File: src/rtl/am2948_ctrl_if.sv
// Request/enable bundle between the bus requesters and the Am2948 direction controller.
interface am2948_ctrl_if;
    logic req_tx;
    logic req_rx;
    logic tr_;
    logic rc_;
    logic gnt_tx;
    logic gnt_rx;
    logic busy;
    logic preempt;

    modport master (
        output req_tx, req_rx,
        input  tr_, rc_, gnt_tx, gnt_rx, busy, preempt
    );

    modport slave (
        input  req_tx, req_rx,
        output tr_, rc_, gnt_tx, gnt_rx, busy, preempt
    );
endinterface

File: src/rtl/am2948_ctrl.sv
// Direction arbiter for an inverting bidirectional transceiver: round-robin grant,
// dead-time turnaround between grants and optional max-hold preemption.
module am2948_ctrl #(
    parameter int unsigned TURN_CYC = 1,
    parameter int unsigned MAX_HOLD = 16
) (
    input logic         clk,
    input logic         rst,
    am2948_ctrl_if.slave bus
);
    localparam int unsigned TURN_W   = $clog2(TURN_CYC + 1);
    localparam int unsigned HOLD_W   = (MAX_HOLD == 0) ? 1 : $clog2(MAX_HOLD + 1);
    localparam int unsigned HOLD_LIM = (MAX_HOLD == 0) ? 0 : MAX_HOLD - 1;
    localparam bit          HOLD_EN  = (MAX_HOLD != 0);

    typedef enum logic [1:0] {IDLE, TX, RX, TURN} state_t;
    typedef enum logic {SIDE_TX, SIDE_RX} side_t;

    state_t            state, state_n, win;
    side_t             last, last_n;
    logic [HOLD_W-1:0] hold, hold_n;
    logic [TURN_W-1:0] turn, turn_n;
    logic              pre_n;
    logic              tr_q, rc_q, busy_q, pre_q;

    // Tie goes to the side that did not own the bus most recently.
    always_comb begin
        win = IDLE;
        if (bus.req_tx && (!bus.req_rx || last == SIDE_RX))
            win = TX;
        else if (bus.req_rx)
            win = RX;
    end

    always_comb begin
        state_n = state;
        last_n  = last;
        hold_n  = hold;
        turn_n  = turn;
        pre_n   = 1'b0;
        case (state)
            IDLE: begin
                state_n = win;
                hold_n  = '0;
                if (win == TX) last_n = SIDE_TX;
                if (win == RX) last_n = SIDE_RX;
            end
            TX, RX: begin
                if ((state == TX) ? !bus.req_tx : !bus.req_rx) begin
                    state_n = TURN;
                    turn_n  = TURN_W'(TURN_CYC - 1);
                end else if (((state == TX) ? bus.req_rx : bus.req_tx) && HOLD_EN &&
                             hold == HOLD_W'(HOLD_LIM)) begin
                    state_n = TURN;
                    turn_n  = TURN_W'(TURN_CYC - 1);
                    pre_n   = 1'b1;
                end else if ((state == TX) ? bus.req_rx : bus.req_tx) begin
                    if (hold != HOLD_W'(HOLD_LIM)) hold_n = hold + 1'b1;
                end else begin
                    hold_n = '0;
                end
            end
            TURN: begin
                if (turn == '0) begin
                    state_n = win;
                    hold_n  = '0;
                    if (win == TX) last_n = SIDE_TX;
                    if (win == RX) last_n = SIDE_RX;
                end else begin
                    turn_n = turn - 1'b1;
                end
            end
            default: state_n = IDLE;
        endcase
    end

    // Enables are decoded from the next state so they leave the flops glitch-free.
    always_ff @(posedge clk) begin
        if (rst) begin
            state  <= IDLE;
            last   <= SIDE_RX;
            hold   <= '0;
            turn   <= '0;
            tr_q   <= 1'b1;
            rc_q   <= 1'b1;
            busy_q <= 1'b0;
            pre_q  <= 1'b0;
        end else begin
            state  <= state_n;
            last   <= last_n;
            hold   <= hold_n;
            turn   <= turn_n;
            tr_q   <= (state_n != TX);
            rc_q   <= (state_n != RX);
            busy_q <= (state_n != IDLE);
            pre_q  <= pre_n;
        end
    end

    assign bus.tr_     = tr_q;
    assign bus.rc_     = rc_q;
    assign bus.gnt_tx  = ~tr_q;
    assign bus.gnt_rx  = ~rc_q;
    assign bus.busy    = busy_q;
    assign bus.preempt = pre_q;
endmodule

File: src/flat_wrapper.sv
// flat-port wrapper written by rule: the top's interface ports become plain ports
module am2948_ctrl_flat 
#(
    parameter int unsigned TURN_CYC = 1,
    parameter int unsigned MAX_HOLD = 16
)
  (clk, rst, bus_req_tx, bus_req_rx, bus_tr_, bus_rc_, bus_gnt_tx, bus_gnt_rx, bus_busy, bus_preempt);
  am2948_ctrl_if bus_i ();
  input logic clk;
  input logic rst;
  input wire logic [$bits(bus_i.req_tx)-1:0] bus_req_tx;
  input wire logic [$bits(bus_i.req_rx)-1:0] bus_req_rx;
  output wire logic [$bits(bus_i.tr_)-1:0] bus_tr_;
  output wire logic [$bits(bus_i.rc_)-1:0] bus_rc_;
  output wire logic [$bits(bus_i.gnt_tx)-1:0] bus_gnt_tx;
  output wire logic [$bits(bus_i.gnt_rx)-1:0] bus_gnt_rx;
  output wire logic [$bits(bus_i.busy)-1:0] bus_busy;
  output wire logic [$bits(bus_i.preempt)-1:0] bus_preempt;
  assign bus_i.req_tx = bus_req_tx;
  assign bus_i.req_rx = bus_req_rx;
  assign bus_tr_ = bus_i.tr_;
  assign bus_rc_ = bus_i.rc_;
  assign bus_gnt_tx = bus_i.gnt_tx;
  assign bus_gnt_rx = bus_i.gnt_rx;
  assign bus_busy = bus_i.busy;
  assign bus_preempt = bus_i.preempt;
  am2948_ctrl #(.TURN_CYC(TURN_CYC), .MAX_HOLD(MAX_HOLD)) u_core (.clk(clk), .rst(rst), .bus(bus_i));
endmodule
File: config.mk
export PLATFORM = ihp-sg13g2
export DESIGN_NAME = am2948_ctrl_flat
export DESIGN_NICKNAME = d
export VERILOG_FILES = /design/src/rtl/am2948_ctrl_if.sv /design/src/rtl/am2948_ctrl.sv /design/src/flat_wrapper.sv
export SDC_FILE = /design/constraint.sdc
export NUM_CORES = 1
export LEC_CHECK = 0
export BUFFER_PORTS_ARGS = -buffer_cell sg13g2_buf_2
export CORE_AREA = 25 25 88 91
export CTS_CLUSTER_DIAMETER = 60
export DETAILED_ROUTE_END_ITERATION = 8
export DIE_AREA = 0 0 113 116
export SETUP_SLACK_MARGIN = 0.2
export SYNTH_ARGS = -nofsm -noshare
export SYNTH_HDL_FRONTEND = slang
export SYNTH_SLANG_ARGS = --single-unit
File: constraint.sdc
create_clock -name clk -period 1.3 [get_ports clk]
set_input_delay 0.195 -clock clk [delete_from_list [all_inputs] [get_ports clk]]
set_output_delay 0.195 -clock clk [all_outputs]
set_load 0.005 [all_outputs]
Word-level counts from Yosys, hierarchy flattened --
Cells that the tools add are included.
Cells by class: add/subtract/negate cells 2, eq/ne operators 14, mux-type cells 23, bitwise operators 3, reductions and logical operators 14
Operators with widths (count):
- $mux W5 | 5
- $pmux W5 S3 | 1
- $mux W2 | 5
- $mux W1 | 9
- $ne A2 B2 Y1 const B | 4
- $eq A2 B2 Y1 const B | 3
- $pmux W2 S3 | 1
- $reduce_bool A2 Y1 | 3
- $add A5 B1 Y5 const B | 1
- $eq A5 B4 Y1 const B | 1
- $ne A5 B4 Y1 const B | 1
- $eq A2 B1 Y1 const B | 2
- $pmux W1 S2 | 2
- $reduce_and A2 Y1 | 2
- $reduce_and A4 Y1 | 1
- $ne A3 B1 Y1 const B | 1
- $ne A3 B3 Y1 const B | 1
- $not A1 Y1 | 3
- $reduce_or A3 Y1 | 1
- $logic_and A1 B1 Y1 | 2
- $logic_not A1 Y1 | 2
- $logic_not A2 Y1 | 1
- $ne A2 B1 Y1 const B | 1
- $reduce_or A2 Y1 | 1
- other kinds (2) | 2
Storage, ports and cells: register bits after elaboration 13, input bits 4, output and inout bits 6, logic and storage cells 64

Longest topological paths before layout --
Gate-level depths: netlist of run 1.
depth after elaboration 9, depth in mapped cells 5, depth with buffers taken out 5

Least setup slack after synthesis of run 1 --
Ideal clock, no wire load.
path type register to register, start point reg u_core.hold[2], end point reg u_core.rc_q, in the netlist u_core.bus.rc_, library setup time 0.121 ns, arrival 0.836 ns, required time 1.179 ns, path slack 0.342 ns, cell stages (with the launch flop) 6, path buffers 0, period minus slack after synthesis 0.958 ns, cells stage by stage dfrbpq_1 nand4_1 nor3_2 o21ai_1 nor2b_2 or3_1
On the way: word-level cells in the longest chain between the ends 6
RTL lines:
- start: declaration | line am2948_ctrl.sv:21 | logic [HOLD_W-1:0] hold, hold_n;
- start signal: assignment | line am2948_ctrl.sv:91 | hold <= hold_n;
- $eq A5 B4 Y1 | line am2948_ctrl.sv:53 | hold == HOLD_W'(HOLD_LIM)) begin
- $logic_and A1 B1 Y1 | line am2948_ctrl.sv:52 | end else if (((state == TX) ? bus.req_rx : bus.req_tx) && HOLD_EN &&
- $mux W2 | line am2948_ctrl.sv:52
- $mux W2 | line am2948_ctrl.sv:49 | if ((state == TX) ? !bus.req_tx : !bus.req_rx) begin
- $pmux W2 S3 | line am2948_ctrl.sv:41 | case (state)
- $ne A2 B2 Y1 | line am2948_ctrl.sv:94 | rc_q <= (state_n != RX);
- end signal: assignment | line am2948_ctrl.sv:94
- end: declaration | line am2948_ctrl.sv:24 | logic tr_q, rc_q, busy_q, pre_q;
Every way passes these cells. A chain may end at the register's enable or synchronous reset.

Worst setup path in the final report of run 1 --
start point reg u_core.state[1], end point reg u_core.hold[3]
On the way: word-level cells in the longest chain between the ends 6, elaborated cells on any way between the ends 17, classes of those cells 7 x eq/ne; 6 x mux; 4 x reduce/logical
RTL lines:
- start: declaration | line am2948_ctrl.sv:19 | state_t state, state_n, win;
- start signal: assignment | line am2948_ctrl.sv:89 | state <= state_n;
- $eq A2 B1 Y1
- $mux W1 | line am2948_ctrl.sv:52, am2948_ctrl.sv:57
- $mux W5 | line am2948_ctrl.sv:57 | end else if ((state == TX) ? bus.req_rx : bus.req_tx) begin
- $mux W5 | line am2948_ctrl.sv:52
- $mux W5 | line am2948_ctrl.sv:49
- $pmux W5 S3 | line am2948_ctrl.sv:41
Parallel ways exist; a longest one is shown, timed or not. The select of a mux whose other input is x is not followed.

==> metrics, run 1 <==
largest net degree at the start of global routing=8; Die Ht=116 um; Critical path destination=u_core.hold[3]$_SDFFE_PP0P_; total number of H-tree levels=1; PwrDens=523 mW/mm^2; Antenna diodes=0; data required time at the worst endpoint=1.34 ns; minimum setup slack among reg-to-reg paths=0.28 ns; reg2reg end=u_core.hold[3]$_SDFFE_PP0P_; RSZ-0062 raised after global routing=no; num tapcells=0; Post-Synthesis Cell Area=0.00120 mm^2; maximum fanout along the worst path=5; global-route wire length before repair=3180 um; VDD IR max=1.95 mV; placeable core area=0.00401 mm^2; count of pins on the block boundary=10; path type of the worst setup path=reg -> reg; post-DP HPWL=1530 um; share of cells above drive strength 1=0.190; number of clock sinks=12; Setup WS post-layout=0.280 ns; detailed-route vias per instance=5.70; flip-flop and latch count after synthesis=12; die span in x=113 um; Tmin final=1.02 ns; number of max-cap violations=0; final slew viol count=0; maximum clock rate=980 MHz; Setup crit end kind=flop; final antenna-violating net count=0; final cycle utilization of the critical path=0.785; buffer cell driving the clock tree root=buf_2; Die Footprint=0.0131 mm^2; status=finished clean; total routed wirelength=1980 um; FF+latch area=590 um^2; Post-synth top flop=dfrbpq_1; slew at the pin with the worst max-slew slack=0.140 ns; Longest Clk Path Bufs=2; synthesized netlist cell count=79; number of DRC markers after the initial detailed-route iteration=52; depth of the worst register-to-register path=5; signal arrival time at the worst endpoint=1.06 ns; number of nets in the layout=111; number of detailed-routing iterations run before antenna repair=4; Clock Latency Late Sink=0.17 ns; Tightest Hold Check Type=in -> reg; Starting Density=0.299; final global-route overflow total=0; post-synthesis to final-layout area growth=18.3%; total cell area at the placement stage=0.00136 mm^2; DR DRC count=0; number of global-route vias before repair=543; count of input and output buffers=9; Filler Cells Inserted=276; Static Leak=0.164 uW; post-placement worst setup slack=0.249 ns; Hold Buf Count CTS=0; post-route standard cell area excluding fillers=0.00142 mm^2; routed length per placed instance=18.8 um; Power Total=742 uW; count of final hold-check violations=0; Synth cell types=24; per-instance average area after synthesis=15.2 um^2; global router's overall resource usage=0.0221; clock-pin slew on the worst setup and hold paths=0.07 ns; maximum clock skew at final layout=0.00709 ns; antenna violations before repair=0; CP Launch Type=flop; placement row count=17; part of the Yosys area used for sequential elements=0.490; area occupied by multi-input gates=555 um^2; total clock buffers created by CTS=3; TritonCTS clock tree=built; Synthesis Warnings=1; RePlAce Congestion=0.506; setup-violating endpoint count in the final report=0; max-fanout violation count=0; vias post-DR=599; setup TNS=0 ns; worst slew margin relative to its limit=0.944; critical register-to-register path startpoint=u_core.state[1]$_SDFF_PP0_; Critical path origin=u_core.state[1]$_SDFF_PP0_
## stage by stage
stage / instances / util / hold WS (ns)
after global placement: 99 / 0.339 / 0.308
after detailed placement: 99 / 0.339 / 0.307
after CTS: 102 / 0.346 / 0.188
after floorplan: 90 / - / 0.287
final: 105 / 0.354 / 0.196
after global routing: 105 / 0.354 / 0.178
## report_power, final
| group | switching [uW] | internal (uW) |
|---|---|---|
| clock | 74.9 | 46.3 |
| combinational | 56.1 | 43.4 |
| sequential | 9.91 | 511 |
## state kept, by name (all words and copies together) (netlist names)
signal and flops:
u_core.bus.rc_ 1, u_core.state 2, u_core.bus.tr_ 1, u_core.last 1, u_core.bus.preempt 1, u_core.bus.busy 1, u_core.hold 5
## cell usage after synthesis, types with 2 or more instances
cell	n	share of area
inv_1	7	0.032
nor2_1	5	0.030
nand4_1	2	0.018
nand2b_2	2	0.024
dfrbpq_1	12	0.49
nor2b_1	3	0.023
a21oi_1	7	0.053
nand2b_1	3	0.023
nand2_1	4	0.024
nand3_1	3	0.023
or3_1	2	0.021
buf_1	2	0.012
o21ai_1	13	0.098
nor3_1	4	0.030
## logic make-up (layout without fill, tap and decap cells)
logic type | Yosys count | after routing | share of synthesized area
xor gates and xnor gates | 1 | 1 | 0.0121
other | 1 | 12 | 0.00605
and+or+nand+nor | 34 | 34 | 0.277
DFF | 12 | 12 | 0.490
buffers and inverters | 9 | 24 | 0.0439
AOI/OAI and AO/OA | 22 | 22 | 0.171
## per-layer routing
metal   global-route usage  vias to the layer above  routed length, um
Metal1                   -                      319                  -
Metal2              0.0587                      261               1030
Metal3              0.0322                       19                852
Metal4                   0                        0                 96
Metal5                   0                        -                  0
## worst min-delay path by stage
stage,from,endpoint,slack (ns),cells after the start
finish,rst,u_core.hold[0]$_SDFFE_PP0P_,0.20,2
detailed placement,u_core.hold[3]$_SDFFE_PP0P_,u_core.hold[3]$_SDFFE_PP0P_,0.31,2
floorplan,u_core.hold[3]$_SDFFE_PP0P_,u_core.hold[3]$_SDFFE_PP0P_,0.29,2
global route,rst,u_core.hold[0]$_SDFFE_PP0P_,0.18,2
CTS,rst,u_core.hold[0]$_SDFFE_PP0P_,0.19,2
global placement,u_core.hold[3]$_SDFFE_PP0P_,u_core.hold[3]$_SDFFE_PP0P_,0.31,2
## area by class of cell
class,count,area share
tie cells,12,0.0614
clock buffers,3,0.0192
flip-flops and latches,12,0.416
repair buffers,14,0.0857
inverters,7,0.0269
multi-input cells,57,0.391
## critical path: stages, from the launching register on
cell,delay (ns)
dfrbpq_1,0.24
xor2_1,0.18
nand3_1,0.15
or2_1,0.15
or3_1,0.14
o21ai_1,0.04
## cells in the final DEF, fill, tap and decap left out, drive strengths merged, types with 4 or more instances in the layout
| cell | synthesis | layout |
|---|---|---|
| buf | 2 | 17 |
| a21oi | 7 | 7 |
| o21ai | 13 | 13 |
| nor2b | 4 | 4 |
| nor2 | 5 | 5 |
| tiehi | 1 | 12 |
| nand2 | 4 | 4 |
| inv | 7 | 7 |
| dfrbpq | 12 | 12 |
| nor3 | 5 | 5 |
| nand2b | 5 | 5 |
## repair_timing
action	in CTS	in global routing
resized for setup	0	2
endpoints found under the setup margin	0	9
setup buffers	0	3
Note: power is estimated with default switching activity, not from simulation.
==> run 2, diff against run 1 <==
--- a/config.mk
+++ b/config.mk
@@ -5,6 +5,7 @@
 export SDC_FILE = /design/constraint.sdc
 export NUM_CORES = 1
 export LEC_CHECK = 0
+export ABC_AREA = 1
 export BUFFER_PORTS_ARGS = -buffer_cell sg13g2_buf_2
 export CORE_AREA = 25 25 88 91
 export CTS_CLUSTER_DIAMETER = 60
==> constraint.sdc (replaced) <==
create_clock -name clk -period 1 [get_ports clk]
set_input_delay 0.15 -clock clk [delete_from_list [all_inputs] [get_ports clk]]
set_output_delay 0.15 -clock clk [all_outputs]
set_load 0.005 [all_outputs]
==> metrics, run 2 <==
total cell area at the placement stage=0.00140 mm^2 (was 0.00136 mm^2); data required time at the worst endpoint=1.06 ns (was 1.34 ns); final antenna-violating net count=0 (unchanged); most used cells in the layout excluding fill and tap cells=buf_2, nand2_1, inv_1, nand2_2, tiehi (was buf_2, o21ai_1, tiehi); critical register-to-register path startpoint=u_core.hold[2]$_SDFFE_PP0P_ (was u_core.state[1]$_SDFF_PP0_); TritonCTS clock tree=built (unchanged); Antenna diodes=0 (unchanged); number of cells on the worst hold path=2 (unchanged); violations in the final reports=negative setup slack; Post-synth top flop=dfrbpq_1 (unchanged); cell taking the most area after synthesis=dfrbpq_1 (unchanged); DR DRC count=0 (unchanged); Min Hold Slack=0.129 ns (was 0.196 ns); number of detailed-routing iterations run before antenna repair=4 (unchanged); buffer cell driving the clock tree root=buf_2 (unchanged); share of the synthesized area in the top cell type=0.491 (was 0.490); register containing the most flip-flops in the final layout=u_core.hold (unchanged); count of pins on the block boundary=10 (unchanged); final global-route overflow total=0 (unchanged); global router's overall resource usage=0.0229 (was 0.0221); final design utilization=0.382 (was 0.354); synth cell count leaders=nand2_1, inv_1, dfrbpq_1, nand3_1, nand2_2 (was o21ai_1, dfrbpq_1, a21oi_1, inv_1, nor2_1); most used cell, CP=nand2_2; Die Ht=116 um (unchanged); Crit path largest cell delay=0.21 ns (was 0.24 ns); Starting Density=0.299 (about the same); worst slew margin relative to its limit=0.931 (was 0.944); Critical path origin=u_core.hold[2]$_SDFFE_PP0P_ (was u_core.state[1]$_SDFF_PP0_); total number of H-tree levels=1 (unchanged); vias post-DR=612 (was 599); VDD IR max=4.79 mV (was 1.95 mV); PwrDens=776 mW/mm^2 (was 523 mW/mm^2); share of cells above drive strength 1=0.322 (was 0.190); Tightest Hold Check Type=in -> reg (unchanged); depth of the worst register-to-register path=8 (was 5); area occupied by multi-input gates=550 um^2 (was 555 um^2); Synth cell types=17 (was 24); flip-flop count of the largest register, all copies and words added=5 (unchanged); Synthesis Warnings=1 (unchanged); setup-violating endpoint count in the final report=3 (was 0); worst path buffer plus inverter count=0 (unchanged); number of global-route vias before repair=601 (was 543); antenna violations before repair=0 (unchanged); total clock buffers created by CTS=3 (unchanged); detailed-route vias per instance=5.06 (was 5.70); slew at the pin with the worst max-slew slack=0.173 ns (was 0.140 ns); clock-pin slew on the worst setup and hold paths=0.07 ns (about the same); Filler Cells Inserted=260 (was 276); largest net degree at the start of global routing=8 (unchanged); most frequently used cell type in the post-synthesis netlist=nand2_1 (was o21ai_1); CP Launch Type=flop (unchanged); minimum setup slack among reg-to-reg paths=-0.01 ns (was 0.28 ns); synthesized netlist cell count=85 (was 79); master of the slowest instance on the critical path=dfrbpq_2 (was dfrbpq_1); maximum clock rate=989 MHz (was 980 MHz); Post-Synthesis Cell Area=0.00120 mm^2 (about the same); maximum fanout along the worst path=6 (was 5); Cell Count Post-Placement=110 (was 99); RePlAce Congestion=0.481 (was 0.506); final slew viol count=0 (unchanged); Longest Clk Path Bufs=2 (unchanged); signal arrival time at the worst endpoint=1.07 ns (was 1.06 ns); reg2reg end=u_core.bus.busy$_SDFF_PP0_ (was u_core.hold[3]$_SDFFE_PP0P_); RSZ-0062 raised after global routing=yes (was no); part of the Yosys area used for sequential elements=0.491 (was 0.490); critical path's top delay family=simple AND/OR/NAND/NOR gates (unchanged); status=finished, violations left (was finished clean); number of nets in the layout=126 (was 111); final cycle utilization of the critical path=1.01 (was 0.785); Setup crit end kind=flop (unchanged); placement row count=17 (unchanged); number of standard cells in the final layout excluding fillers=121 (was 105); Die Footprint=0.0131 mm^2 (unchanged); post-placement worst setup slack=0.0256 ns (was 0.249 ns); Setup WS post-layout=-0.0115 ns (was 0.280 ns); placeable core area=0.00401 mm^2 (unchanged); total routed wirelength=2070 um (was 1980 um); number of clock sinks=12 (unchanged); FF+latch area=597 um^2 (was 590 um^2); ordered list of cells on the worst path=nand3_1 -> nor3_2 -> nand2_2 -> nand2_2 -> nand2_2 -> nand2_2 -> nand2_2 -> nand2_2 (was xor2_1 -> nand3_1 -> or2_1 -> or3_1 -> o21ai_1); global-route wire length before repair=3340 um (was 3180 um); Worst Min Path Start=rst (unchanged); Endpoint, Worst Hold=u_core.hold[1]$_SDFFE_PP0P_ (was u_core.hold[0]$_SDFFE_PP0P_); Static Leak=0.160 uW (was 0.164 uW); leading cell types by total area after synthesis=dfrbpq_1, nand2_1, nand3_1 (was dfrbpq_1, o21ai_1, a21oi_1); post-synthesis to final-layout area growth=28.0% (was 18.3%); routed length per placed instance=17.1 um (was 18.8 um); die span in x=113 um (unchanged); flip-flop and latch count after synthesis=12 (unchanged); post-route standard cell area excluding fillers=0.00153 mm^2 (was 0.00142 mm^2); number of max-cap violations=0 (unchanged); num tapcells=0 (unchanged); count of input and output buffers=9 (unchanged); Clock Latency Late Sink=0.17 ns (about the same); max-fanout violation count=0 (unchanged); Tmin final=1.01 ns (was 1.02 ns); maximum clock skew at final layout=0.00934 ns (was 0.00709 ns); leading cell type in the layout, fill and taps excluded=buf_2 (unchanged); registers with the most flip-flops=u_core.hold x5, u_core.state x2 (unchanged); path type of the worst setup path=reg -> reg (unchanged); post-DP HPWL=1490 um (was 1530 um); count of final hold-check violations=0 (unchanged); per-instance average area after synthesis=14.1 um^2 (was 15.2 um^2); number of DRC markers after the initial detailed-route iteration=49 (was 52)
==> run 2: final cells by class <==
type | instances | share of cell area
clock buffers | 4 | 0.0225
tie cells | 12 | 0.0568
inverters | 15 | 0.0592
multi-input cells | 57 | 0.359
flip-flops and latches | 12 | 0.389
repair buffers | 21 | 0.114
==> run 2: logic make-up after synthesis <==
group                     after synthesis  synth area share
and+or+nand+nor                        45             0.326
buffers and inverters                  15            0.0727
DFF                                    12             0.491
AOI/OAI and AO/OA                       9            0.0682
xor gates and xnor gates                3            0.0364
other                                   1           0.00606
==> run 2: power by group <==
part           internal (uW)  switching, uW
clock network           71.2           96.3
logic                    118            170
registers                713           20.7
==> run 2: routing by layer <==
| metal | share of wire | vias up | global-route usage | routed length [um] |
|---|---|---|---|---|
| Metal4 | 0.049 | 0 | 0 | 102 |
| Metal3 | 0.39 | 19 | 0.0367 | 812 |
| Metal2 | 0.56 | 257 | 0.0566 | 1150 |
| Metal5 | 0 | - | 0 | 0 |
| Metal1 | - | 336 | - | - |
==> run 2: repair_timing <==
item                                    in CTS  in global routing
setup buffers                                4                  3
gates resized for setup                      2                 13
endpoints found under the setup margin      11                 12
pin swaps                                    5                  4
hold buffers                                 0                  0
==> run 2: how the worst max path moves through the flow <==
stage | end | slack (ns) | cells past startpoint
2_1_floorplan | u_core.bus.busy$_SDFF_PP0_ | 0.10 | 8
3_3_place_gp | u_core.bus.rc_$_SDFF_PP1_ | 0.05 | 7
3_5_place_dp | u_core.bus.busy$_SDFF_PP0_ | 0.03 | 8
4_1_cts | u_core.hold[2]$_SDFFE_PP0P_ | 0.02 | 7
5_1_grt | u_core.hold[0]$_SDFFE_PP0P_ | -0.09 | 7
6_report | u_core.bus.busy$_SDFF_PP0_ | -0.01 | 8
==> run 2: through the flow <==
step	setup TNS (ns)	total power, uW
after floorplan	0	895
after global placement	0	971
after detailed placement	0	975
after CTS	0	1160
after global routing	-0.760	1260
final	-0.0124	1190
==> run 3, diff against run 2 <==
--- a/config.mk
+++ b/config.mk
@@ -7,6 +7,7 @@
 export LEC_CHECK = 0
 export ABC_AREA = 1
 export BUFFER_PORTS_ARGS = -buffer_cell sg13g2_buf_2
+export CAP_MARGIN = 15
 export CORE_AREA = 25 25 88 91
 export CTS_CLUSTER_DIAMETER = 60
 export DETAILED_ROUTE_END_ITERATION = 8
==> constraint.sdc (replaced) <==
create_clock -name clk -period 0.89 [get_ports clk]
set_input_delay 0.1335 -clock clk [delete_from_list [all_inputs] [get_ports clk]]
set_output_delay 0.1335 -clock clk [all_outputs]
set_load 0.005 [all_outputs]
==> metrics, run 3 (synthesis gave the netlist of run 2 again) <==
count of pins on the block boundary=10 (unchanged); VDD IR max=5.10 mV (was 4.79 mV); register containing the most flip-flops in the final layout=u_core.hold (unchanged); share of cells above drive strength 1=0.259 (was 0.322); number of DRC markers after the initial detailed-route iteration=94 (was 49); Setup crit end kind=flop (unchanged); maximum clock rate=994 MHz (was 989 MHz); detailed-route vias per instance=5.15 (was 5.06); ordered list of cells on the worst path=inv_4 -> nand2_2 -> o21ai_1 -> buf_1 -> nand3_1 -> nand3_1 -> inv_1 -> nand2_2 (was nand3_1 -> nor3_2 -> nand2_2 -> nand2_2 -> nand2_2 -> nand2_2 -> nand2_2 -> nand2_2); post-synthesis to final-layout area growth=35.6% (was 28.0%); CP Launch Type=flop (unchanged); status=finished, violations left (unchanged); setup-violating endpoint count in the final report=11 (was 3); number of standard cells in the final layout excluding fillers=135 (was 121); placeable core area=0.00401 mm^2 (unchanged); Crit path largest cell delay=0.22 ns (was 0.21 ns); number of global-route vias before repair=624 (was 601); Longest Clk Path Bufs=2 (unchanged); die span in x=113 um (unchanged); number of detailed-routing iterations run before antenna repair=4 (unchanged); Starting Density=0.299 (unchanged); final antenna-violating net count=0 (unchanged); placement row count=17 (unchanged); path type of the worst setup path=reg -> reg (unchanged); final slew viol count=0 (unchanged); number of nets in the layout=140 (was 126); RePlAce Congestion=0.456 (was 0.481); Tmin final=1.01 ns (about the same); maximum fanout along the worst path=4 (was 6); Die Footprint=0.0131 mm^2 (unchanged); setup TNS=-0.943 ns (was -0.0124 ns); buffer cell driving the clock tree root=buf_2 (unchanged); post-DP HPWL=1750 um (was 1490 um); Setup WS post-layout=-0.116 ns (was -0.0115 ns); num tapcells=0 (unchanged); count of input and output buffers=9 (unchanged); Die Ht=116 um (unchanged); TritonCTS clock tree=built (unchanged); count of final hold-check violations=0 (unchanged); DR DRC count=0 (unchanged); Hold Buf Count CTS=0 (unchanged); routed length per placed instance=18.0 um (was 17.1 um); flip-flop count of the largest register, all copies and words added=5 (unchanged); final cycle utilization of the critical path=1.13 (was 1.01); data required time at the worst endpoint=0.95 ns (was 1.06 ns); registers with the most flip-flops=u_core.hold x5, u_core.state x2 (unchanged); antenna violations before repair=0 (unchanged); final global-route overflow total=0 (unchanged); clock-pin slew on the worst setup and hold paths=0.07 ns (about the same); slew at the pin with the worst max-slew slack=0.203 ns (was 0.173 ns); Static Leak=0.154 uW (was 0.160 uW); vias post-DR=695 (was 612); master of the slowest instance on the critical path=dfrbpq_2 (unchanged); global router's overall resource usage=0.0263 (was 0.0229); RSZ-0062 raised after global routing=yes (unchanged); max-fanout violation count=0 (unchanged); number of clock sinks=12 (unchanged); Tightest Hold Check Type=in -> reg (unchanged); maximum clock skew at final layout=0.00128 ns (was 0.00934 ns); number of max-cap violations=0 (unchanged); Antenna diodes=0 (unchanged); total number of H-tree levels=1 (unchanged); Cell Count Post-Placement=122 (was 110); worst slew margin relative to its limit=0.919 (was 0.931); total clock buffers created by CTS=3 (unchanged); violations in the final reports=negative setup slack (unchanged); total routed wirelength=2430 um (was 2070 um); signal arrival time at the worst endpoint=1.07 ns (about the same); largest net degree at the start of global routing=8 (unchanged); most used cells in the layout excluding fill and tap cells=buf_1, nand2_1, buf_2 (was buf_2, nand2_1, inv_1, nand2_2, tiehi); global-route wire length before repair=3700 um (was 3340 um); leading cell type in the layout, fill and taps excluded=buf_1 (was buf_2); Clock Latency Late Sink=0.17 ns (about the same); PwrDens=852 mW/mm^2 (was 776 mW/mm^2)
## run 3: cell types whose count changed in the layout (fill, tap and decap cells not counted), sizes merged
cell | previous run | this run
buf | 25 | 39
## run 3: worst paths after layout
| kind | cells past startpoint | slack [ns] | end | start |
|---|---|---|---|---|
| max | 8 | -0.12 | u_core.bus.tr_$_SDFF_PP1_ | u_core.state[1]$_SDFF_PP0_ |
| min | 2 | 0.1 | u_core.hold[1]$_SDFFE_PP0P_ | rst |
| max reg2reg | 8 | -0.12 | u_core.bus.tr_$_SDFF_PP1_ | u_core.state[1]$_SDFF_PP0_ |
| min reg2reg | 2 | 0.32 | u_core.hold[3]$_SDFFE_PP0P_ | u_core.hold[3]$_SDFFE_PP0P_ |
## run 3: final cells by class
type	count	area, um^2
Fill cell	262	2390
Sequential cell	12	597
Multi-Input combinational cell	57	533
Timing Repair Buffer	35	283
Inverter	15	88.9
Tie cell	12	87.1
Clock buffer	4	34.5
## run 3: where the power goes
| part | switching, uW | internal, uW |
|---|---|---|
| clock network | 119 | 80.3 |
| logic | 208 | 153 |
| registers | 23.9 | 800 |
## run 3: metal layers
metal   GRT usage  routed length (um)  up-vias
Metal5          0                   0        -
Metal4          0                 172        0
Metal3     0.0286                 760       35
Metal2     0.0823                1500      297
Metal1          -                   -      363
## run 3: critical path, delay by kind of cell (launching register included)
| family | cells | cell delay [ns] |
|---|---|---|
| AO/OA/AOI/OAI | 1 | 0.20 |
| AND/OR/NAND/NOR | 4 | 0.28 |
| buffers and inverters | 3 | 0.21 |
| flip-flops | 1 | 0.22 |
## run 3: metrics by stage
stage	instance area, um^2	utilization	hold slack (ns)	power [uW]	setup WS, ns
4_1_cts	1570	0.392	0.0944	1360	-0.0759
3_3_place_gp	1500	0.373	0.283	1130	-0.0404
2_1_floorplan	1290	-	0.186	1010	-0.00736
6_report	1620	0.405	0.0970	1380	-0.116
3_5_place_dp	1500	0.373	0.287	1140	-0.0723
5_1_grt	1620	0.405	0.0940	1460	-0.194
## run 3: repair_timing
item                       CTS  global route
setup endpoints to repair   12            12
pin swaps                    2             3
gates resized for setup      5             3
setup buffers                4             5
